$ cat config.mk
export PLATFORM = asap7
export DESIGN_NAME = simple_ifetch_flat
export DESIGN_NICKNAME = d
export VERILOG_FILES = /design/src/rtl/simple_ifetch_if.sv /design/src/rtl/simple_ifetch.sv /design/src/flat_wrapper.sv
export SDC_FILE = /design/constraint.sdc
export NUM_CORES = 1
export LEC_CHECK = 0
export BUFFER_PORTS_ARGS = -buffer_cell BUFx4_ASAP7_75t_R
export CAP_MARGIN = 20
export CORE_MARGIN = 1
export CORE_UTILIZATION = 45
export CORNER = TC
export DETAILED_ROUTE_END_ITERATION = 16
export PLACE_DENSITY = 0.71
export SLEW_MARGIN = 0
export SYNTH_ARGS = -nofsm -noshare
export SYNTH_HDL_FRONTEND = slang
export SYNTH_SLANG_ARGS = --single-unit
export TNS_END_PERCENT = 100
$ cat constraint.sdc
# times in ps, capacitances in fF
create_clock -name clk -period 350 [get_ports clk]
set_clock_uncertainty 15 [all_clocks]
set_input_delay 0 -clock clk [delete_from_list [all_inputs] [get_ports clk]]
set_output_delay 0 -clock clk [all_outputs]
set_load 5 [all_outputs]
$ cat src/rtl/simple_ifetch_if.sv
// Fetch-stage bus: instruction memory port, decode-side control and the F/D register.
interface simple_ifetch_if #(
    parameter int unsigned ADDR_W = 16
);
    logic [ADDR_W-1:0] imem_addr;
    logic [15:0]       imem_rdata;
    logic              stall;
    logic              branch_taken;
    logic [ADDR_W-1:0] branch_target;
    logic [15:0]       inst;
    logic [ADDR_W-1:0] inst_pc;
    logic              inst_valid;
    logic              halted;

    modport master (
        output imem_addr, inst, inst_pc, inst_valid, halted,
        input  imem_rdata, stall, branch_taken, branch_target
    );

    modport slave (
        input  imem_addr, inst, inst_pc, inst_valid, halted,
        output imem_rdata, stall, branch_taken, branch_target
    );
endinterface

$ cat src/rtl/simple_ifetch.sv
// Instruction fetch for the SIMPLE 16-bit pipeline: PC, sync-read imem, skid-backed
// F/D register with stall, branch redirect/flush and halt self-detection.
module simple_ifetch #(
    parameter int unsigned       ADDR_W   = 16,
    parameter logic [ADDR_W-1:0] RESET_PC = '0,
    parameter logic [15:0]       NOP_INST = 16'hC0E0
) (
    input logic               clk,
    input logic               rst_n,
    simple_ifetch_if.master   bus
);
    localparam logic [0:0] S_RUN    = 1'b0;
    localparam logic [0:0] S_HALTED = 1'b1;

    logic [0:0]        state, state_nxt;
    logic [ADDR_W-1:0] pc, pc_nxt;
    logic              ifv, ifv_nxt;
    logic [ADDR_W-1:0] ifpc, ifpc_nxt;
    logic              skv, skv_nxt;
    logic [15:0]       skid, skid_nxt;
    logic [ADDR_W-1:0] skid_pc, skid_pc_nxt;
    logic [15:0]       inst, inst_nxt;
    logic [ADDR_W-1:0] inst_pc, inst_pc_nxt;
    logic              inst_valid, inst_valid_nxt;
    logic              halted, halted_nxt;
    logic              load;
    logic [15:0]       load_word;
    logic [ADDR_W-1:0] load_pc;

    function automatic logic is_hlt(input logic [15:0] w);
        return (w[15:14] == 2'b11) && (w[7:4] == 4'hF);
    endfunction

    assign bus.imem_addr  = pc;
    assign bus.inst       = inst;
    assign bus.inst_pc    = inst_pc;
    assign bus.inst_valid = inst_valid;
    assign bus.halted     = halted;

    // Next-state: branch beats stall beats normal fetch.
    always_comb begin
        state_nxt      = state;
        pc_nxt         = pc;
        ifv_nxt        = ifv;
        ifpc_nxt       = ifpc;
        skv_nxt        = skv;
        skid_nxt       = skid;
        skid_pc_nxt    = skid_pc;
        inst_nxt       = inst;
        inst_pc_nxt    = inst_pc;
        inst_valid_nxt = inst_valid;
        halted_nxt     = halted;
        load           = 1'b0;
        load_word      = skid;
        load_pc        = skid_pc;

        if (bus.branch_taken) begin
            pc_nxt         = bus.branch_target;
            ifv_nxt        = 1'b0;
            skv_nxt        = 1'b0;
            inst_nxt       = NOP_INST;
            inst_valid_nxt = 1'b0;
            halted_nxt     = 1'b0;
            state_nxt      = S_RUN;
        end else if (state == S_HALTED) begin
            ifv_nxt = 1'b0;
            skv_nxt = 1'b0;
            if (!bus.stall) begin
                inst_nxt       = NOP_INST;
                inst_valid_nxt = 1'b0;
            end
        end else if (bus.stall) begin
            // Park the returning read so the held PC can be refetched without loss.
            if (ifv && !skv) begin
                skid_nxt    = bus.imem_rdata;
                skid_pc_nxt = ifpc;
                skv_nxt     = 1'b1;
            end
            ifv_nxt = 1'b0;
        end else begin
            pc_nxt   = pc + ADDR_W'(1);
            ifv_nxt  = 1'b1;
            ifpc_nxt = pc;
            if (skv) begin
                load = 1'b1;
                if (ifv) begin
                    skid_nxt    = bus.imem_rdata;
                    skid_pc_nxt = ifpc;
                end else begin
                    skv_nxt = 1'b0;
                end
            end else if (ifv) begin
                load      = 1'b1;
                load_word = bus.imem_rdata;
                load_pc   = ifpc;
            end else begin
                inst_nxt       = NOP_INST;
                inst_valid_nxt = 1'b0;
            end

            if (load) begin
                inst_nxt       = load_word;
                inst_pc_nxt    = load_pc;
                inst_valid_nxt = 1'b1;
                // HLT stops fetch on the edge it is delivered; younger fetches are dropped.
                if (is_hlt(load_word)) begin
                    state_nxt  = S_HALTED;
                    halted_nxt = 1'b1;
                    ifv_nxt    = 1'b0;
                    skv_nxt    = 1'b0;
                    pc_nxt     = pc;
                end
            end
        end
    end

    always_ff @(posedge clk or negedge rst_n) begin
        if (!rst_n) begin
            state      <= S_RUN;
            pc         <= RESET_PC;
            ifv        <= 1'b0;
            ifpc       <= '0;
            skv        <= 1'b0;
            skid       <= NOP_INST;
            skid_pc    <= '0;
            inst       <= NOP_INST;
            inst_pc    <= '0;
            inst_valid <= 1'b0;
            halted     <= 1'b0;
        end else begin
            state      <= state_nxt;
            pc         <= pc_nxt;
            ifv        <= ifv_nxt;
            ifpc       <= ifpc_nxt;
            skv        <= skv_nxt;
            skid       <= skid_nxt;
            skid_pc    <= skid_pc_nxt;
            inst       <= inst_nxt;
            inst_pc    <= inst_pc_nxt;
            inst_valid <= inst_valid_nxt;
            halted     <= halted_nxt;
        end
    end
endmodule

$ cat src/flat_wrapper.sv
// flat-port wrapper written by rule: the top's interface ports become plain ports
module simple_ifetch_flat 
#(
    parameter int unsigned       ADDR_W   = 16,
    parameter logic [ADDR_W-1:0] RESET_PC = '0,
    parameter logic [15:0]       NOP_INST = 16'hC0E0
)
  (clk, rst_n, bus_imem_addr, bus_inst, bus_inst_pc, bus_inst_valid, bus_halted, bus_imem_rdata, bus_stall, bus_branch_taken, bus_branch_target);
  simple_ifetch_if #(.ADDR_W(ADDR_W)) bus_i ();
  input logic clk;
  input logic rst_n;
  output wire logic [$bits(bus_i.imem_addr)-1:0] bus_imem_addr;
  output wire logic [$bits(bus_i.inst)-1:0] bus_inst;
  output wire logic [$bits(bus_i.inst_pc)-1:0] bus_inst_pc;
  output wire logic [$bits(bus_i.inst_valid)-1:0] bus_inst_valid;
  output wire logic [$bits(bus_i.halted)-1:0] bus_halted;
  input wire logic [$bits(bus_i.imem_rdata)-1:0] bus_imem_rdata;
  input wire logic [$bits(bus_i.stall)-1:0] bus_stall;
  input wire logic [$bits(bus_i.branch_taken)-1:0] bus_branch_taken;
  input wire logic [$bits(bus_i.branch_target)-1:0] bus_branch_target;
  assign bus_imem_addr = bus_i.imem_addr;
  assign bus_inst = bus_i.inst;
  assign bus_inst_pc = bus_i.inst_pc;
  assign bus_inst_valid = bus_i.inst_valid;
  assign bus_halted = bus_i.halted;
  assign bus_i.imem_rdata = bus_imem_rdata;
  assign bus_i.stall = bus_stall;
  assign bus_i.branch_taken = bus_branch_taken;
  assign bus_i.branch_target = bus_branch_target;
  simple_ifetch #(.ADDR_W(ADDR_W), .RESET_PC(RESET_PC), .NOP_INST(NOP_INST)) u_core (.clk(clk), .rst_n(rst_n), .bus(bus_i));
endmodule
$ cat asap7_excerpts/config.mk
# From asap7/config.mk (excerpt)
# The design's config.mk overrides what is set with ?=.
export DONT_USE_CELLS          = *x1p*_ASAP7* *xp*_ASAP7*
export DONT_USE_CELLS          += SDF* ICG*
export PLACE_DENSITY ?= 0.60
export MIN_ROUTING_LAYER       ?= M2
export MIN_CLK_ROUTING_LAYER   ?= M4
export MAX_ROUTING_LAYER       ?= M7
$ cat asap7_excerpts/tech.lef
# From asap7/lef/asap7_tech_1x_201209.lef (excerpt)
LAYER M2
  TYPE ROUTING ;
  DIRECTION HORIZONTAL ;
  WIDTH 0.018 ;
  PITCH 0.045 0.036 ;
END M2
LAYER M3
  TYPE ROUTING ;
  DIRECTION VERTICAL ;
  PITCH 0.036 ;
  WIDTH 0.018 ;
END M3
LAYER M4
  TYPE ROUTING ;
  DIRECTION HORIZONTAL ;
  PITCH 0.048 ;
  WIDTH 0.024 ;
END M4
LAYER M5
  TYPE ROUTING ;
  DIRECTION VERTICAL ;
  PITCH 0.048 ;
  WIDTH 0.024 ;
END M5
LAYER M6
  TYPE ROUTING ;
  DIRECTION HORIZONTAL ;
  PITCH 0.064 ;
  WIDTH 0.032 ;
END M6
LAYER M7
  TYPE ROUTING ;
  DIRECTION VERTICAL ;
  PITCH 0.064 ;
  WIDTH 0.032 ;
  TYPE ROUTING ;
  DIRECTION VERTICAL ;
END M7
# From asap7/lef/asap7sc7p5t_28_R_1x_220121a.lef (excerpt)
SITE asap7sc7p5t
  CLASS CORE ;
  SIZE 0.054 BY 0.270 ;
END asap7sc7p5t
$ cat asap7_excerpts/setRC.tcl
# From asap7/setRC.tcl (excerpt)
# Resistance in kohm and capacitance in fF, per um of wire. Final timing uses extracted values instead.
set_layer_rc -layer M2 -resistance 4.62311E-02 -capacitance 1.84542E-01
set_layer_rc -layer M3 -resistance 3.63251E-02 -capacitance 1.53955E-01
set_layer_rc -layer M4 -resistance 2.03083E-02 -capacitance 1.89434E-01
set_layer_rc -layer M5 -resistance 1.93005E-02 -capacitance 1.71593E-01
set_layer_rc -layer M6 -resistance 1.18619E-02 -capacitance 1.76146E-01
set_layer_rc -layer M7 -resistance 1.25311E-02 -capacitance 1.47030E-01
set_wire_rc -signal -resistance 3.23151E-02 -capacitance 1.73323E-01
set_wire_rc -clock -resistance 5.13971E-02 -capacitance 1.44549E-01
$ cat asap7_excerpts/cells.lib
/* Excerpt of the cell library that the flow read, with its values unchanged. It holds, for a
   selection of cell families, the type with the most total area after synthesis (run 1). It also
   covers part of the worst setup path after layout (run 1). Delay tables are given for some arcs of
   that path, cut to the rows and columns near its slews and loads. The other tables are samples,
   cut to their first index points. All files have the units and conditions of the first. Other
   cells, attributes and tables are omitted. */
/* asap7/lib/NLDM/asap7sc7p5t_AO_RVT_TT_nldm_211120.lib.gz */
library (asap7sc7p5t_AO_RVT_TT_nldm_211120) {
  delay_model : table_lookup;
  capacitive_load_unit (1,ff);
  leakage_power_unit : "1pW";
  time_unit : "1ps";
  voltage_unit : "1V";
  nom_temperature : 25;
  nom_voltage : 0.7;
  operating_conditions (PVT_0P7V_25C) {
    process : 1;
    temperature : 25;
    voltage : 0.7;
  }
  lu_table_template (delay_template_7x7_x1) {
    variable_1 : input_net_transition;
    variable_2 : total_output_net_capacitance;
  }
  cell (AO21x1_ASAP7_75t_R) {
    area : 0.08748;
    leakage_power () {
      value : 121.333;
    }
    pin (Y) {
      direction : output;
      function : "(A1 * A2) + (B)";
      timing () {
        related_pin : "A2";
        timing_sense : positive_unate;
        timing_type : combinational;
        cell_rise (delay_template_7x7_x1) {
          index_1 ("20, 40");
          index_2 ("2.88, 5.76, 11.52");
          values ( \
            "30.5382, 42.0399, 64.8235", \
            "34.7902, 46.37, 69.168" \
          );
        }
      }
    }
    pin (A1) {
      direction : input;
      capacitance : 0.556025;
      rise_capacitance : 0.556025;
      fall_capacitance : 0.547479;
    }
    pin (A2) {
      direction : input;
      capacitance : 0.57002;
      rise_capacitance : 0.57002;
      fall_capacitance : 0.56961;
    }
    pin (B) {
      direction : input;
      capacitance : 0.570737;
      rise_capacitance : 0.56451;
      fall_capacitance : 0.570737;
    }
  }
}
/* asap7/lib/NLDM/asap7sc7p5t_INVBUF_RVT_TT_nldm_220122.lib.gz */
library (asap7sc7p5t_INVBUF_RVT_TT_nldm_211120) {
  lu_table_template (delay_template_7x7_x1) {
    variable_1 : input_net_transition;
    variable_2 : total_output_net_capacitance;
  }
  cell (INVx1_ASAP7_75t_R) {
    area : 0.04374;
    leakage_power () {
      value : 51.1588;
    }
    pin (Y) {
      direction : output;
      function : "!A";
    }
    pin (A) {
      direction : input;
      capacitance : 0.619928;
      rise_capacitance : 0.619928;
      fall_capacitance : 0.619647;
    }
  }
  cell (INVx2_ASAP7_75t_R) {
    area : 0.05832;
    pin (Y) {
      direction : output;
      function : "!A";
      timing () {
        related_pin : "A";
        timing_sense : negative_unate;
        timing_type : combinational;
        cell_rise (delay_template_7x7_x1) {
          index_1 ("40, 80, 160");
          index_2 ("2.88, 5.76");
          values ( \
            "20.0835, 27.8112", \
            "27.2426, 38.1003", \
            "36.9854, 52.263" \
          );
        }
      }
    }
    pin (A) {
      direction : input;
      capacitance : 1.19281;
      rise_capacitance : 1.19281;
      fall_capacitance : 1.19161;
    }
  }
}
/* asap7/lib/NLDM/asap7sc7p5t_SEQ_RVT_TT_nldm_220123.lib */
library (asap7sc7p5t_SEQ_RVT_TT_nldm_220123) {
  lu_table_template (delay_template_7x7) {
    variable_1 : input_net_transition;
    variable_2 : total_output_net_capacitance;
  }
  power_lut_template (passive_power_template_7x1) {
    variable_1 : input_transition_time;
  }
  cell (DFFASRHQNx1_ASAP7_75t_R) {
    area : 0.37908;
    leakage_power () {
      value : 288.555;
    }
    pin (QN) {
      direction : output;
      function : "IQN";
      timing () {
        related_pin : "CLK";
        timing_sense : non_unate;
        timing_type : rising_edge;
        cell_fall (delay_template_7x7) {
          index_1 ("10, 20, 40");
          index_2 ("2.88, 5.76, 11.52");
          values ( \
            "68.9454, 82.3745, 103.994", \
            "72.3062, 85.7377, 107.359", \
            "77.9739, 91.4094, 113.046" \
          );
        }
      }
    }
    pin (CLK) {
      direction : input;
      capacitance : 0.462899;
      rise_capacitance : 0.462899;
      fall_capacitance : 0.461096;
      internal_power () {
        when : "(!D * !RESETN * !SETN * !QN)";
        rise_power (passive_power_template_7x1) {
          index_1 ("5, 10, 20");
          values ( \
            "0.267014, 0.264108, 0.259228" \
          );
        }
      }
    }
    pin (D) {
      direction : input;
      capacitance : 0.561679;
      rise_capacitance : 0.561679;
      fall_capacitance : 0.558755;
    }
    pin (RESETN) {
      direction : input;
      capacitance : 0.73979;
      rise_capacitance : 0.73979;
      fall_capacitance : 0.737324;
    }
    pin (SETN) {
      direction : input;
      capacitance : 1.07945;
      rise_capacitance : 1.07724;
      fall_capacitance : 1.07945;
    }
    ff (IQN,IQNN) {
      clear : "!SETN";
      clocked_on : "CLK";
      next_state : "!D";
      preset : "!RESETN";
    }
  }
}
/* asap7/lib/NLDM/asap7sc7p5t_SIMPLE_RVT_TT_nldm_211120.lib.gz */
library (asap7sc7p5t_SIMPLE_RVT_TT_nldm_211120) {
  lu_table_template (delay_template_7x7_x1) {
    variable_1 : input_net_transition;
    variable_2 : total_output_net_capacitance;
  }
  cell (AND4x1_ASAP7_75t_R) {
    area : 0.10206;
    pin (Y) {
      direction : output;
      function : "(A * B * C * D)";
      timing () {
        related_pin : "C";
        timing_sense : positive_unate;
        timing_type : combinational;
        cell_rise (delay_template_7x7_x1) {
          index_1 ("10, 20, 40, 80");
          index_2 ("0.72, 1.44");
          values ( \
            "30.149, 34.2981", \
            "31.9729, 36.1195", \
            "35.315, 39.5005", \
            "40.4174, 44.717" \
          );
        }
      }
    }
    pin (A) {
      direction : input;
      capacitance : 0.59462;
      rise_capacitance : 0.593463;
      fall_capacitance : 0.59462;
    }
    pin (B) {
      direction : input;
      capacitance : 0.552521;
      rise_capacitance : 0.552521;
      fall_capacitance : 0.541169;
    }
    pin (C) {
      direction : input;
      capacitance : 0.549304;
      rise_capacitance : 0.549304;
      fall_capacitance : 0.53609;
    }
    pin (D) {
      direction : input;
      capacitance : 0.567779;
      rise_capacitance : 0.567779;
      fall_capacitance : 0.554802;
    }
  }
}
Yosys cells after proc, flatten, opt, wreduce, memory -nomap -nowiden. Index checks and enable logic that the tools add are counted.

Output and inout bits: 50. Flip-flop bits (word level): 101. Input bits: 36.

Equality and inequality tests: 9. Multiplexer cells: 59. Bitwise logic cells: 3. Add/sub/neg operators: 1. Reductions and logical operators: 12.

Operator list (count): $mux W16 (25); $mux W1 (34); $add A16 B1 Y16 const B (1); $reduce_and A4 Y1 (3); $reduce_and A3 Y1 (3); $ne A4 B3 Y1 const B (2); $reduce_bool A2 Y1 (3); $eq A4 B4 Y1 const B (1); $ne A2 B1 Y1 const B (2); $ne A4 B1 Y1 const B (1); $ne A3 B3 Y1 const B (1); $not A1 Y1 (3); $eq A2 B2 Y1 const B (1); $logic_and A1 B1 Y1 (2); $ne A2 B2 Y1 const B (1); $logic_not A1 Y1 (1).

Logic depth before layout (Yosys ltp). Gate-level depths: netlist (run 1).

Word-level depth: 12. Mapped depth: 7. Gate-level depth less buffers: 6.

Worst setup path after synthesis (run 1). No wires, ideal clock.

Path type: register -> register. From: register u_core.pc[1] (netlist: u_core.bus.imem_addr[1]). To: register u_core.pc[11] (netlist: u_core.bus.imem_addr[11]). Setup time: 8.6 ps. Data required time: 326.4 ps. Arrival time: 302.4 ps. Path slack: 23.9 ps. Clock period less this slack: 326.1 ps. Path buffers: 1. Stages on the path, launching flop included: 7. Cell sequence: DFFASRHQNx1 -> OR4x1 -> BUFx6f -> OR5x1 -> OR3x1 -> OA211x2 -> AO221x2.

Cells in the longest elaborated chain, start to end: 6.

Ends and longest elaborated chain: from (decl) (line simple_ifetch.sv:16) `logic [ADDR_W-1:0] pc, pc_nxt;`; from (signal assigned) (line simple_ifetch.sv:132) `pc <= pc_nxt;`; $add A16 B1 Y16 (*) (line simple_ifetch.sv:81) `pc_nxt = pc + ADDR_W'(1);`; $mux W16 (line simple_ifetch.sv:106) `if (is_hlt(load_word)) begin`; $mux W16 (*) (line simple_ifetch.sv:101) `if (load) begin`; $mux W16 (*) (line simple_ifetch.sv:72) `end else if (bus.stall) begin`; $mux W16 (*) (line simple_ifetch.sv:65) `end else if (state == S_HALTED) begin`; $mux W16 (*) (line simple_ifetch.sv:57) `if (bus.branch_taken) begin`.

Every way passes the cells marked *; elsewhere a longest branch is shown, timed or not. The select of a mux whose other input is x is not followed. A chain may end at the register's enable or synchronous reset.

Final worst setup path (run 1).
From: register u_core.ifv. To: register u_core.pc[13] (netlist: u_core.bus.imem_addr[13]).

Cells in the longest elaborated chain, start to end: 9. Elaborated cells between the ends (all ways): 19.

Ends and longest elaborated chain: from (decl) (line simple_ifetch.sv:17) `logic ifv, ifv_nxt;`; from (signal assigned) (line simple_ifetch.sv:133) `ifv <= ifv_nxt;`; $mux W16 / $mux W1 (equally long branches) (line simple_ifetch.sv:92) `end else if (ifv) begin`; $mux W16 / $mux W1 (equally long branches) (line simple_ifetch.sv:84) `if (skv) begin`; $mux W16 / $mux W1 (equally long branches) (line simple_ifetch.sv:72); $mux W16 / $mux W1 (equally long branches) (line simple_ifetch.sv:65); $mux W16 / $mux W1 (equally long branches) (line simple_ifetch.sv:57); $eq A4 B4 Y1, or another cell as far along (line simple_ifetch.sv:31) `return (w[15:14] == 2'b11) && (w[7:4] == 4'hF);`; $logic_and A1 B1 Y1 / $mux W16 (equally long branches) (line simple_ifetch.sv:31, simple_ifetch.sv:72); $ne A3 B3 Y1 (no line) / $mux W16 (equally long branches); $reduce_and A3 Y1 (no line) / $mux W16 (equally long branches).

Several ways; a longest one is shown, not always the timed one. The select of a mux whose other input is x is not followed.

The excerpt's cells in the synthesized netlist (run 1).
Cells by type: DFFASRHQNx1 (count 101, total area 38.287 um^2); AO21x1 (count 52, total area 4.549 um^2); INVx1 (count 88, total area 3.849 um^2); AND4x1 (count 5, total area 0.510 um^2); INVx2 (count 1, total area 0.058 um^2); other types (29) (count 277, total area 27.833 um^2); total (count 524, total area 75.087 um^2).

Worst setup path after layout (run 1), arc by arc. With extracted wires. A load is pins plus wire; the timer also models wire resistance, so a delay can differ from the table's value at that load.

Path type: register -> register. Clock arrival at the launching flip-flop: 66.1 ps.

Arcs: DFFASRHQNx1 (arc CLK -> QN, edges rise -> fall, input wire delay 0.0 ps, input slew 28.7 ps, load capacitance 5.83 fF, arc delay 88.2 ps, arrival at the output 154.2 ps); INVx2 (arc A -> Y, edges fall -> rise, input wire delay 0.8 ps, input slew 58.5 ps, load capacitance 4.04 fF, arc delay 27.0 ps, arrival at the output 182.0 ps); AO21x1 (arc A2 -> Y, edges rise -> rise, input wire delay 0.1 ps, input slew 32.8 ps, load capacitance 3.22 fF, arc delay 34.4 ps, arrival at the output 216.5 ps); AO22x1 (arc A2 -> Y, edges rise -> rise, input wire delay 0.3 ps, input slew 33.5 ps, load capacitance 1.84 fF, arc delay 35.4 ps, arrival at the output 252.2 ps); BUFx3 (arc A -> Y, edges rise -> rise, input wire delay 0.1 ps, input slew 22.6 ps, load capacitance 7.12 fF, arc delay 28.6 ps, arrival at the output 281.0 ps); AND4x1 (arc C -> Y, edges rise -> rise, input wire delay 1.8 ps, input slew 27.1 ps, load capacitance 0.89 fF, arc delay 34.1 ps, arrival at the output 317.0 ps); AO221x1 (arc B1 -> Y, edges rise -> rise, input wire delay 0.1 ps, input slew 16.9 ps, load capacitance 0.59 fF, arc delay 26.0 ps, arrival at the output 343.1 ps); BUFx2 (arc A -> Y, edges rise -> rise, input wire delay 0.0 ps, input slew 12.7 ps, load capacitance 0.60 fF, arc delay 17.9 ps, arrival at the output 361.0 ps); BUFx2 (arc A -> Y, edges rise -> rise, input wire delay 0.0 ps, input slew 7.1 ps, load capacitance 0.67 fF, arc delay 16.1 ps, arrival at the output 377.2 ps).

Arrival time: 377.2 ps. Data required time: 385.3 ps. Path slack: 8.1 ps.

==> impl_metrics.prom, run 1 <==
# TYPE chip_impl_metric gauge
chip_impl_metric{name="synth.cell_area",unit="um^2"} 75.1
chip_impl_metric{name="ir_drop",unit="uV"} 2460
chip_impl_metric{name="cts.path.max_buffers",unit=""} 2
chip_impl_metric{name="critical_path.max_stage_delay",unit="ps"} 88
chip_impl_info{name="synth_comb_area_leader",value="compound AO/OA/AOI/OAI gates"} 1
chip_impl_metric{name="initial_core_util",unit="%"} 46.0
chip_impl_info{name="worstSetupPathType",value="flip-flop to flip-flop"} 1
chip_impl_info{name="cts.root.buffer_cell",value="BUFx4_ASAP7_75t_R"} 1
chip_impl_metric{name="worstSkewPairLatency",unit="ps"} 67
chip_impl_metric{name="p_per_area",unit="mW/mm^2"} 8890
chip_impl_metric{name="layout_worst_path_cycle_share",unit="%"} 97.7
chip_impl_metric{name="post_synth_xor_area_fraction",unit="%"} 0.214
chip_impl_metric{name="numCtsBuffers",unit=""} 9
chip_impl_metric{name="m2Wirelength",unit="um"} 602
chip_impl_info{name="grt_setup_unrepaired",value="no"} 1
chip_impl_info{name="dominantRegCellSynth",value="DFFASRHQNx1_ASAP7_75t_R"} 1
chip_impl_metric{name="yosysWarnings",unit=""} 1
chip_impl_metric{name="postRouteAntennaNets",unit=""} 0
chip_impl_metric{name="grt_pass1_wl",unit="mm"} 2.76
chip_impl_info{name="synthMostInstantiatedCell",value="DFFASRHQNx1_ASAP7_75t_R"} 1
chip_impl_info{name="cpMaxStageDelayCell",value="DFFASRHQNx1_ASAP7_75t_R"} 1
chip_impl_metric{name="placement_stage_cell_area",unit="um^2"} 90.8
chip_impl_info{name="top_metal_layer_carrying_routed_signals",value="M5"} 1
chip_impl_metric{name="m3RoutedLength",unit="um"} 861
chip_impl_metric{name="period_minus_slack",unit="ps"} 342
chip_impl_metric{name="gp_congestion",unit=""} 0.544
chip_impl_info{name="cp_common_cell",value="BUFx2_ASAP7_75t_R"} 1
chip_impl_info{name="run_status",value="completed"} 1
chip_impl_metric{name="sequential_share_of_power",unit="%"} 45.0
chip_impl_metric{name="place.port_buffers",unit=""} 85
chip_impl_info{name="worst_setup_end_kind",value="flip-flop"} 1
chip_impl_metric{name="die_y",unit="um"} 14.9
chip_impl_metric{name="post_placement_cell_count",unit=""} 795
chip_impl_metric{name="synth_compound_gate_area_share",unit="%"} 22.9
chip_impl_metric{name="finalSetupViolations",unit=""} 0
chip_impl_metric{name="post-route-drc-count",unit=""} 0
chip_impl_metric{name="post_cts.repair.setup_buffers",unit=""} 0
chip_impl_metric{name="hold_buffers",unit=""} 131
chip_impl_metric{name="setup_slack_after_layout",unit="ps"} 8.11
chip_impl_metric{name="synth.avg_cell_area",unit="um^2"} 0.143
chip_impl_metric{name="syn2layout_area_growth",unit="%"} 35.9
chip_impl_metric{name="wire_length_reported_by_the_detailed_router",unit="mm"} 1.73
chip_impl_metric{name="post-route-cell-area",unit="um^2"} 102
chip_impl_metric{name="first_iter_violations",unit=""} 210
chip_impl_metric{name="netlist_instances",unit=""} 524
chip_impl_metric{name="worstMarginPinSlew",unit="ps"} 123
chip_impl_metric{name="clock_sink_count",unit=""} 101
chip_impl_metric{name="path_clk_slew",unit="ps"} 29
chip_impl_metric{name="synth_simple_gate_area_share",unit="%"} 17.3
chip_impl_metric{name="antenna-diode-count",unit=""} 0
chip_impl_metric{name="logic_gate_share_of_total_power",unit="%"} 34.4
chip_impl_metric{name="pwr-share-clk",unit="%"} 20.6
chip_impl_metric{name="grt_util_all_layers",unit="%"} 9.60
chip_impl_metric{name="cp_data_arrival_time",unit="ps"} 377
chip_impl_metric{name="fp.coreArea",unit="um^2"} 163
chip_impl_metric{name="netlist-cell-type-count",unit=""} 34
chip_impl_metric{name="dr_total_vias",unit=""} 6178
chip_impl_info{name="clock_tree_from_tritoncts",value="built"} 1
chip_impl_metric{name="avgRoutedWirePerCell",unit="um"} 1.84
chip_impl_metric{name="synth_top_area_share",unit="%"} 51.0
chip_impl_metric{name="fin_total_pwr",unit="uW"} 908
chip_impl_metric{name="place_hpwl",unit="mm"} 1.17
chip_impl_metric{name="first_global_vias",unit=""} 5699
chip_impl_metric{name="synth-async-reset-ratio",unit="%"} 100
chip_impl_info{name="yosys-top-cells-count",value="101 x DFFASRHQNx1_ASAP7_75t_R, 88 x INVx1_ASAP7_75t_R, 52 x AO21x1_ASAP7_75t_R, 44 x NAND2x1_ASAP7_75t_R, 32 x BUFx2_ASAP7_75t_R"} 1
chip_impl_info{name="post_synth_main_area_contributors",value="DFFASRHQNx1_ASAP7_75t_R 51%, AO21x1_ASAP7_75t_R 6.1%, INVx1_ASAP7_75t_R 5.1%"} 1
chip_impl_metric{name="grt_max_degree",unit=""} 67
chip_impl_metric{name="power_switching_share",unit="%"} 34.3
chip_impl_metric{name="fin_tns_setup",unit="ps"} 0
chip_impl_info{name="worst_hold_path_type",value="primary input to asynchronous set/reset pin"} 1
chip_impl_metric{name="die_width",unit="um"} 14.9
chip_impl_metric{name="worst-endpoint-required",unit="ps"} 385
chip_impl_info{name="timing.critical_path.cells",value="INVx2 -> AO21x1 -> AO22x1 -> BUFx3 -> AND4x1 -> AO221x1 -> BUFx2 -> BUFx2"} 1
chip_impl_metric{name="synth.yosys.seq_area_share",unit="%"} 51.0
chip_impl_metric{name="power_switching",unit="uW"} 311
chip_impl_metric{name="intPower",unit="uW"} 596
chip_impl_metric{name="maxSlewViolCount",unit=""} 0
chip_impl_metric{name="die-area",unit="um^2"} 223
chip_impl_metric{name="htree_levels",unit=""} 3
chip_impl_metric{name="max_cap_viol_count",unit=""} 0
chip_impl_metric{name="timing_hold_violations_final",unit=""} 0
chip_impl_info{name="timing.critical_path.from_type",value="flip-flop"} 1
chip_impl_metric{name="ios",unit=""} 86
chip_impl_metric{name="layout.nets",unit=""} 879
chip_impl_metric{name="drt_pre_antenna_iters",unit=""} 4
chip_impl_metric{name="m4RoutedLength",unit="um"} 194
chip_impl_metric{name="crit_path_max_fanout",unit=""} 10
chip_impl_metric{name="grt_overflow_total",unit=""} 0
chip_impl_metric{name="dp_slack",unit="ps"} 31.1
chip_impl_metric{name="synth_adder_area_share",unit="%"} 0
chip_impl_metric{name="post_layout_nonfiller_instances",unit=""} 942
chip_impl_metric{name="clock.fmax",unit="GHz"} 2.92
chip_impl_info{name="synthDominantAreaCellType",value="DFFASRHQNx1_ASAP7_75t_R"} 1
chip_impl_metric{name="synth-seq-cells",unit=""} 101
chip_impl_metric{name="worst_slew_margin_rel",unit="%"} 61.5
chip_impl_metric{name="fp-row-count",unit=""} 47
chip_impl_metric{name="post_route_cells_drive_above_1_share",unit="%"} 40.6
chip_impl_metric{name="p_leak",unit="uW"} 0.0753
chip_impl_metric{name="detail_route.vias_per_cell",unit=""} 6.56
power groups by stage:
stage / Clock, uW / Sequential, uW / Combinational (uW)
CTS: 188 / 409 / 311
detailed placement: 0 / 418 / 276
global route: 198 / 412 / 327
finish: 187 / 408 / 312
floorplan: 0 / 416 / 190
global placement: 0 / 417 / 274
per-stage QoR:
stage	utilization [%]	hold WS [ps]
2_1_floorplan	-	-41.7
3_3_place_gp	55.6	18.2
3_5_place_dp	55.6	18.3
4_1_cts	62.6	0.436
5_1_grt	62.6	1.27
6_report	62.6	1.52
worst paths after layout:
| check | from | end | slack, ps | depth (start not counted) |
|---|---|---|---|---|
| setup / recovery | u_core.ifv | u_core.bus.imem_addr[13] | 8 | 8 |
| hold / removal | rst_n | u_core.skid[1] | 2 | 6 |
| setup reg to reg | u_core.ifv | u_core.bus.imem_addr[13] | 8 | 8 |
| hold reg to reg | u_core.bus.inst[5] | u_core.bus.inst[5] | 42 | 1 |
| max in group asynchronous | rst_n | u_core.skid[6] | 263 | 6 |
| min in group clk | bus_branch_target[11] | u_core.bus.imem_addr[11] | 3 | 5 |
critical path, delay by kind of cell, from the launching register on:
kind	cells	cell delay (ps)
flip-flops	1	88
AO/OA/AOI/OAI	3	96
buffers and inverters	4	90
AND/OR/NAND/NOR	1	34
per-layer routing:
metal	GRT usage, %	up-vias
M7	0	-
M6	0	0
M5	3.67	0
M4	2.32	73
M3	19.4	483
M2	21.6	3316
M1	-	2306
sequential cells by signal (all words and copies together) (netlist names):
| name | count |
|---|---|
| u_core.bus.imem_addr | 16 |
| u_core.bus.inst | 16 |
| u_core.bus.inst_pc | 16 |
| u_core.ifpc | 16 |
| u_core.skid | 16 |
| u_core.skid_pc | 16 |
| u_core.bus.halted | 1 |
| u_core.bus.inst_valid | 1 |
| u_core.ifv | 1 |
| u_core.skv | 1 |
| u_core.state | 1 |
cell usage in the layout, fill, tap and decap left out, types with 22 or more instances in the layout:
master / Yosys / final
AND2x2_ASAP7_75t_R: 27 / 27
AO21x1_ASAP7_75t_R: 52 / 52
BUFx2_ASAP7_75t_R: 32 / 132
BUFx3_ASAP7_75t_R: 0 / 22
BUFx4_ASAP7_75t_R: 0 / 94
DFFASRHQNx1_ASAP7_75t_R: 101 / 101
INVx1_ASAP7_75t_R: 88 / 88
NAND2x1_ASAP7_75t_R: 44 / 44
OA211x2_ASAP7_75t_R: 29 / 29
TIEHIx1_ASAP7_75t_R: 1 / 101
area by class of cell:
type,count,area [um^2]
Fill cell,892,61.0
Sequential cell,101,38.3
Multi-Input combinational cell,300,30.4
Timing Repair Buffer,241,20.7
Tie cell,101,4.42
Inverter,89,3.91
Tap cell,94,2.74
Clock buffer,13,1.41
Clock inverter,3,0.233
cells by family after synthesis:
kind of cell / count (synthesis)
AND/OR/NAND/NOR: 143
AO/OA/AOI/OAI: 156
XOR/XNOR: 1
buffers and inverters: 122
flip-flops: 101
other: 1
No activity file was read; power rests on OpenSTA's default activity.
==> inputs of run 2 (changes only) <==
Settings changed: CTS_CLUSTER_DIAMETER set to 20, RECOVER_POWER set to 25.
==> run 2 against run 1 <==
Compared with the run above: sequential cell count stayed put; sequential share of layout area is 0.064 points higher; die area stayed put; non-clock buffer count stayed put; final cell count stayed put; clock power hardly changed; sequential power hardly changed; wire length hardly changed; total power hardly changed; worst setup slack hardly changed; critical path type unchanged.
==> impl_metrics.prom, run 2 (synthesized netlist as in run 1, its figures left out) <==
# TYPE chip_impl_metric gauge
chip_impl_info{name="timing.critical_path.cells",value="INVx2 -> AO21x1 -> AO22x1 -> BUFx3 -> AND4x1 -> AO221x1 -> BUFx2 -> BUFx2"} 1
chip_impl_metric{name="cp_num_buf_inv",unit=""} 4
chip_impl_metric{name="p_leak",unit="uW"} 0.0750
chip_impl_metric{name="worstMarginPinSlew",unit="ps"} 296
chip_impl_metric{name="fp.coreArea",unit="um^2"} 163
chip_impl_metric{name="worst-endpoint-required",unit="ps"} 385
chip_impl_metric{name="critical_path.max_stage_delay",unit="ps"} 88
chip_impl_info{name="worst_hold_path_type",value="primary input to flip-flop"} 1
chip_impl_metric{name="avgRoutedWirePerCell",unit="um"} 1.84
chip_impl_metric{name="ios",unit=""} 86
chip_impl_metric{name="period_minus_slack",unit="ps"} 342
chip_impl_metric{name="post_route_cells_drive_above_1_share",unit="%"} 40.6
chip_impl_metric{name="cts.path.max_buffers",unit=""} 2
chip_impl_metric{name="post-route-drc-count",unit=""} 0
chip_impl_metric{name="antenna-diode-count",unit=""} 0
chip_impl_metric{name="dr_total_vias",unit=""} 6176
chip_impl_metric{name="fp-row-count",unit=""} 47
chip_impl_metric{name="die_y",unit="um"} 14.9
chip_impl_metric{name="ir_drop",unit="uV"} 2460
chip_impl_info{name="worst_path_dominant_cell_family",value="compound AO/OA/AOI/OAI gates"} 1
chip_impl_metric{name="gp_congestion",unit=""} 0.544
chip_impl_metric{name="max_cap_viol_count",unit=""} 0
chip_impl_metric{name="hold_slack",unit="ps"} 2.99
chip_impl_metric{name="path_clk_slew",unit="ps"} 29
chip_impl_info{name="worstSetupPathType",value="flip-flop to flip-flop"} 1
chip_impl_metric{name="postRouteAntennaNets",unit=""} 0
chip_impl_metric{name="place_hpwl",unit="mm"} 1.17
chip_impl_metric{name="grt_util_all_layers",unit="%"} 9.60
chip_impl_metric{name="timing_hold_violations_final",unit=""} 0
chip_impl_metric{name="r2r_cells",unit=""} 8
chip_impl_metric{name="fin_tns_setup",unit="ps"} 0
chip_impl_metric{name="grt_overflow_total",unit=""} 0
chip_impl_metric{name="wire_length_reported_by_the_detailed_router",unit="mm"} 1.73
chip_impl_metric{name="p_per_area",unit="mW/mm^2"} 8910
chip_impl_metric{name="first_iter_violations",unit=""} 211
chip_impl_metric{name="crit_path_max_fanout",unit=""} 10
chip_impl_metric{name="cp_data_arrival_time",unit="ps"} 377
chip_impl_info{name="worst_setup_end_kind",value="flip-flop"} 1
chip_impl_metric{name="post_cts.repair.setup_buffers",unit=""} 0
chip_impl_info{name="layout.cells.most_common_list",value="134 x BUFx2_ASAP7_75t_R, 101 x DFFASRHQNx1_ASAP7_75t_R, 101 x TIEHIx1_ASAP7_75t_R"} 1
chip_impl_metric{name="clock_sink_count",unit=""} 101
chip_impl_metric{name="hold-path-cell-count",unit=""} 5
chip_impl_metric{name="numCtsBuffers",unit=""} 9
chip_impl_metric{name="hold_buffers",unit=""} 131
chip_impl_metric{name="die_width",unit="um"} 14.9
chip_impl_metric{name="htree_levels",unit=""} 3
chip_impl_metric{name="die-area",unit="um^2"} 223
chip_impl_metric{name="syn2layout_area_growth",unit="%"} 35.7
chip_impl_info{name="clock_tree_from_tritoncts",value="built"} 1
chip_impl_metric{name="drt_pre_antenna_iters",unit=""} 4
chip_impl_metric{name="post-route-util",unit="%"} 62.5
chip_impl_metric{name="cp.depth",unit=""} 8
chip_impl_info{name="cpMaxStageDelayCell",value="DFFASRHQNx1_ASAP7_75t_R"} 1
chip_impl_info{name="mostFrequentLayoutCell",value="BUFx2_ASAP7_75t_R"} 1
chip_impl_metric{name="layout_worst_path_cycle_share",unit="%"} 97.7
chip_impl_info{name="grt_setup_unrepaired",value="no"} 1
chip_impl_metric{name="place.port_buffers",unit=""} 85
chip_impl_metric{name="grt_pass1_wl",unit="mm"} 2.76
chip_impl_metric{name="worst_slew_margin_rel",unit="%"} 7.42
chip_impl_info{name="cts.root.buffer_cell",value="BUFx4_ASAP7_75t_R"} 1
chip_impl_info{name="run_status",value="completed"} 1
chip_impl_metric{name="worstSkewPairLatency",unit="ps"} 67
chip_impl_info{name="cp_common_cell",value="BUFx2_ASAP7_75t_R"} 1
chip_impl_metric{name="finalSetupViolations",unit=""} 0
chip_impl_metric{name="grt_max_degree",unit=""} 67
chip_impl_metric{name="maxSlewViolCount",unit=""} 0
chip_impl_metric{name="first_global_vias",unit=""} 5699
chip_impl_metric{name="clock.fmax",unit="GHz"} 2.92
chip_impl_metric{name="detail_route.vias_per_cell",unit=""} 6.56
chip_impl_info{name="timing.critical_path.from_type",value="flip-flop"} 1
chip_impl_metric{name="layout.nets",unit=""} 879
chip_impl_metric{name="initial_core_util",unit="%"} 46.0
## run 2: metrics by stage
step / setup slack [ps] / total power [uW] / std cells / cell area (um^2)
3_3_place_gp: 37.2 / 690 / 795 / 90.8
2_1_floorplan: 23.9 / 606 / 624 / 79.5
3_5_place_dp: 31.1 / 694 / 795 / 90.8
6_report: 8.11 / 907 / 942 / 102
5_1_grt: 3.46 / 936 / 942 / 102
4_1_cts: 12.4 / 908 / 942 / 102
## run 2: cell type report
class	instances	area (um^2)
flip-flops and latches	101	38.3
multi-input cells	300	30.4
inverters	89	3.91
repair buffers	241	20.5
clock inverters	3	0.233
well taps	94	2.74
tie cells	101	4.42
fillers	893	61.2
clock buffers	13	1.41
## run 2: power breakdown
part           leakage, uW  switching, uW  total, uW  internal, uW
Sequential          0.0179           40.1        409           368
Combinational       0.0552            159        311           153
Clock              0.00194            112        187          74.9
## run 2: final timing paths
kind,from,endpoint,slack [ps]
max reg2reg,u_core.ifv,u_core.bus.imem_addr[13],8
min in group asynchronous,rst_n,u_core.bus.inst[14],15
max in group asynchronous,rst_n,u_core.bus.inst[2],192
min,bus_branch_target[11],u_core.bus.imem_addr[11],3
min reg2reg,u_core.bus.inst[5],u_core.bus.inst[5],42
max,u_core.ifv,u_core.bus.imem_addr[13],8
## run 2: worst reg2reg max path: cells and delay by family, from the launching register on
family,cells,stage delay (ps)
DFF,1,88
and+or+nand+nor,1,36
AOI/OAI and AO/OA,3,96
buffers and inverters,4,91
## run 2: layer usage
| layer | wire length (um) | share of wire (%) | global-route usage [%] | up-vias |
|---|---|---|---|---|
| M1 | - | - | - | 2306 |
| M2 | 601 | 35 | 21.6 | 3316 |
| M3 | 860 | 50 | 19.4 | 481 |
| M4 | 194 | 11 | 2.32 | 73 |
| M5 | 72 | 4.2 | 3.67 | 0 |
| M6 | 0 | 0 | 0 | 0 |
| M7 | 0 | 0 | 0 | - |
==> inputs of run 3 (changes only) <==
Settings changed: CTS_BUF_LIST set to BUFx8_ASAP7_75t_R.
==> run 3 against run 2 <==
Compared with the run above: first-iteration DRC count fell by 27%; clock power grew 21%; worst hold slack better by 1.8 ps; largest cell class unchanged; total power is 3.8% higher; global-route usage decreased by 0.26 points; maximum frequency rose by 0.93%; wire length is 2.8% lower; clock-buffer cell count shrank 2; die area unchanged; sequential cell count is the same.
==> impl_metrics.prom, run 3 (synthesized netlist as in run 1, its figures left out) <==
# TYPE chip_impl_metric gauge
chip_impl_metric{name="dp_slack",unit="ps"} 31.1
chip_impl_metric{name="die_width",unit="um"} 14.9
chip_impl_metric{name="grt_util_all_layers",unit="%"} 9.34
chip_impl_metric{name="first_iter_violations",unit=""} 155
chip_impl_metric{name="die-area",unit="um^2"} 223
chip_impl_metric{name="place_hpwl",unit="mm"} 1.17
chip_impl_metric{name="p_per_area",unit="mW/mm^2"} 9400
chip_impl_metric{name="clock.fmax",unit="GHz"} 2.95
chip_impl_metric{name="dr_total_vias",unit=""} 5958
chip_impl_metric{name="antenna-diode-count",unit=""} 0
chip_impl_metric{name="worstSkewPairLatency",unit="ps"} 55
chip_impl_metric{name="first_global_vias",unit=""} 5500
chip_impl_metric{name="wire_length_reported_by_the_detailed_router",unit="mm"} 1.68
chip_impl_metric{name="fin_tns_setup",unit="ps"} 0
chip_impl_metric{name="avgRoutedWirePerCell",unit="um"} 1.85
chip_impl_info{name="grt_setup_unrepaired",value="no"} 1
chip_impl_metric{name="timing_hold_violations_final",unit=""} 0
chip_impl_info{name="run_status",value="completed"} 1
chip_impl_metric{name="grt_max_degree",unit=""} 67
chip_impl_metric{name="path_clk_slew",unit="ps"} 18
chip_impl_metric{name="crit_path_max_fanout",unit=""} 10
chip_impl_metric{name="place.port_buffers",unit=""} 85
chip_impl_metric{name="grt_pass1_wl",unit="mm"} 2.69
chip_impl_info{name="clock_tree_from_tritoncts",value="built"} 1
chip_impl_metric{name="grt_overflow_total",unit=""} 0
chip_impl_info{name="worst_setup_end_kind",value="flip-flop"} 1
chip_impl_info{name="timing.critical_path.from_type",value="flip-flop"} 1
chip_impl_info{name="timing.critical_path.cells",value="INVx2 -> AO21x1 -> AO22x1 -> BUFx3 -> AND5x1 -> OA222x2 -> BUFx2"} 1
chip_impl_metric{name="worstMarginPinSlew",unit="ps"} 298
chip_impl_metric{name="numCtsBuffers",unit=""} 9
chip_impl_metric{name="setup_slack_after_layout",unit="ps"} 11.2
chip_impl_metric{name="r2r_cells",unit=""} 7
chip_impl_metric{name="gp_congestion",unit=""} 0.544
chip_impl_metric{name="ir_drop",unit="uV"} 2760
chip_impl_info{name="worst_path_dominant_cell_family",value="compound AO/OA/AOI/OAI gates"} 1
chip_impl_metric{name="worst-endpoint-required",unit="ps"} 376
chip_impl_metric{name="fp.coreArea",unit="um^2"} 163
chip_impl_metric{name="fillerInstances",unit=""} 918
chip_impl_metric{name="post-route-drc-count",unit=""} 0
chip_impl_metric{name="post_route_cells_drive_above_1_share",unit="%"} 38.0
chip_impl_metric{name="period_minus_slack",unit="ps"} 339
chip_impl_metric{name="hold-path-cell-count",unit=""} 5
chip_impl_metric{name="cp_num_buf_inv",unit=""} 3
chip_impl_metric{name="die_y",unit="um"} 14.9
chip_impl_metric{name="ios",unit=""} 86
chip_impl_metric{name="cp.depth",unit=""} 7
chip_impl_metric{name="p_leak",unit="uW"} 0.0733
chip_impl_info{name="worst_hold_path_type",value="primary input to flip-flop"} 1
chip_impl_metric{name="syn2layout_area_growth",unit="%"} 33.4
chip_impl_metric{name="finalSetupViolations",unit=""} 0
chip_impl_info{name="layout.cells.most_common_list",value="101 x DFFASRHQNx1_ASAP7_75t_R, 101 x TIEHIx1_ASAP7_75t_R, 100 x BUFx2_ASAP7_75t_R"} 1
chip_impl_metric{name="clock_sink_count",unit=""} 101
chip_impl_metric{name="post_placement_cell_count",unit=""} 795
chip_impl_info{name="cpMaxStageDelayCell",value="DFFASRHQNx1_ASAP7_75t_R"} 1
chip_impl_metric{name="critical_path.max_stage_delay",unit="ps"} 85
chip_impl_metric{name="fp-row-count",unit=""} 47
chip_impl_metric{name="worst_slew_margin_rel",unit="%"} 6.91
chip_impl_metric{name="cp_data_arrival_time",unit="ps"} 364
chip_impl_metric{name="cts.path.max_buffers",unit=""} 2
chip_impl_metric{name="drt_pre_antenna_iters",unit=""} 4
chip_impl_info{name="worstSetupPathType",value="flip-flop to flip-flop"} 1
chip_impl_metric{name="initial_core_util",unit="%"} 46.0
chip_impl_info{name="cts.root.buffer_cell",value="BUFx8_ASAP7_75t_R"} 1
chip_impl_metric{name="max_cap_viol_count",unit=""} 0
chip_impl_metric{name="htree_levels",unit=""} 3
chip_impl_metric{name="postRouteAntennaNets",unit=""} 0
chip_impl_metric{name="maxSlewViolCount",unit=""} 0
chip_impl_metric{name="post_layout_nonfiller_instances",unit=""} 910
chip_impl_metric{name="layout.nets",unit=""} 847
chip_impl_metric{name="layout_worst_path_cycle_share",unit="%"} 96.8
chip_impl_metric{name="post_cts.repair.setup_buffers",unit=""} 0
chip_impl_metric{name="detail_route.vias_per_cell",unit=""} 6.55
-- run 3: changes by cell type in the layout (fill, tap and decap cells not counted), sizes merged --
cell and change:
BUF -34, INV +2
-- run 3: stage by stage --
step	util (%)	cell area [um^2]	hold slack [ps]	power, uW
after floorplan	-	79.5	-41.7	606
after global placement	55.6	90.8	18.2	690
after detailed placement	55.6	90.8	18.3	694
after CTS	61.5	100	3.72	945
after global routing	61.4	100	3.88	971
final	61.4	100	4.75	942
-- run 3: report_power, final --
group	leakage (uW)	internal, uW	switching, uW
Clock	0.00293	111	115
Sequential	0.0179	370	40.0
Combinational	0.0525	148	156
Total	0.0733	630	312
-- run 3: what timing repair did --
item | CTS | global route
hold endpoints to repair | 119 | 0
endpoints found under the setup margin | 0 | 0
hold buffers | 99 | 0
-- run 3: path summary, 6_finish.rpt --
| kind | startpoint | to | slack [ps] |
|---|---|---|---|
| setup / recovery | u_core.ifv | u_core.bus.imem_addr[9] | 11 |
| setup reg to reg | u_core.ifv | u_core.bus.imem_addr[9] | 11 |
| max in group asynchronous | rst_n | u_core.bus.inst[10] | 178 |
| hold reg to reg | u_core.bus.inst[15] | u_core.bus.inst[15] | 43 |
| hold / removal | bus_imem_rdata[2] | u_core.bus.inst[2] | 5 |
| min in group asynchronous | rst_n | u_core.bus.inst[14] | 28 |
-- run 3: area by class of cell --
class | instances | area, um^2 | share of cell area (%)
Tap cell | 94 | 2.74 | 2.74
Tie cell | 101 | 4.42 | 4.41
Inverter | 89 | 3.91 | 3.90
Clock inverter | 5 | 0.321 | 0.320
Multi-Input combinational cell | 300 | 30.4 | 30.3
Sequential cell | 101 | 38.3 | 38.2
Clock buffer | 11 | 1.92 | 1.92
Timing Repair Buffer | 209 | 18.2 | 18.2
-- run 3: per-layer routing --
metal	share of wire (%)	track usage, %	vias to the layer above	routed length, um
M1	-	-	2242	-
M2	35	21.3	3219	591
M3	50	18.8	430	836
M4	11	2.12	67	186
M5	4.0	3.63	0	67
M6	0	0	0	0
M7	0	0	-	0
-- run 3: worst reg2reg max path: stages, from the launching register on --
cell	delay, ps
DFFASRHQNx1_ASAP7_75t_R	85
INVx2_ASAP7_75t_R	28
AO21x1_ASAP7_75t_R	35
AO22x1_ASAP7_75t_R	36
BUFx3_ASAP7_75t_R	29
AND5x1_ASAP7_75t_R	43
OA222x2_ASAP7_75t_R	35
BUFx2_ASAP7_75t_R	18
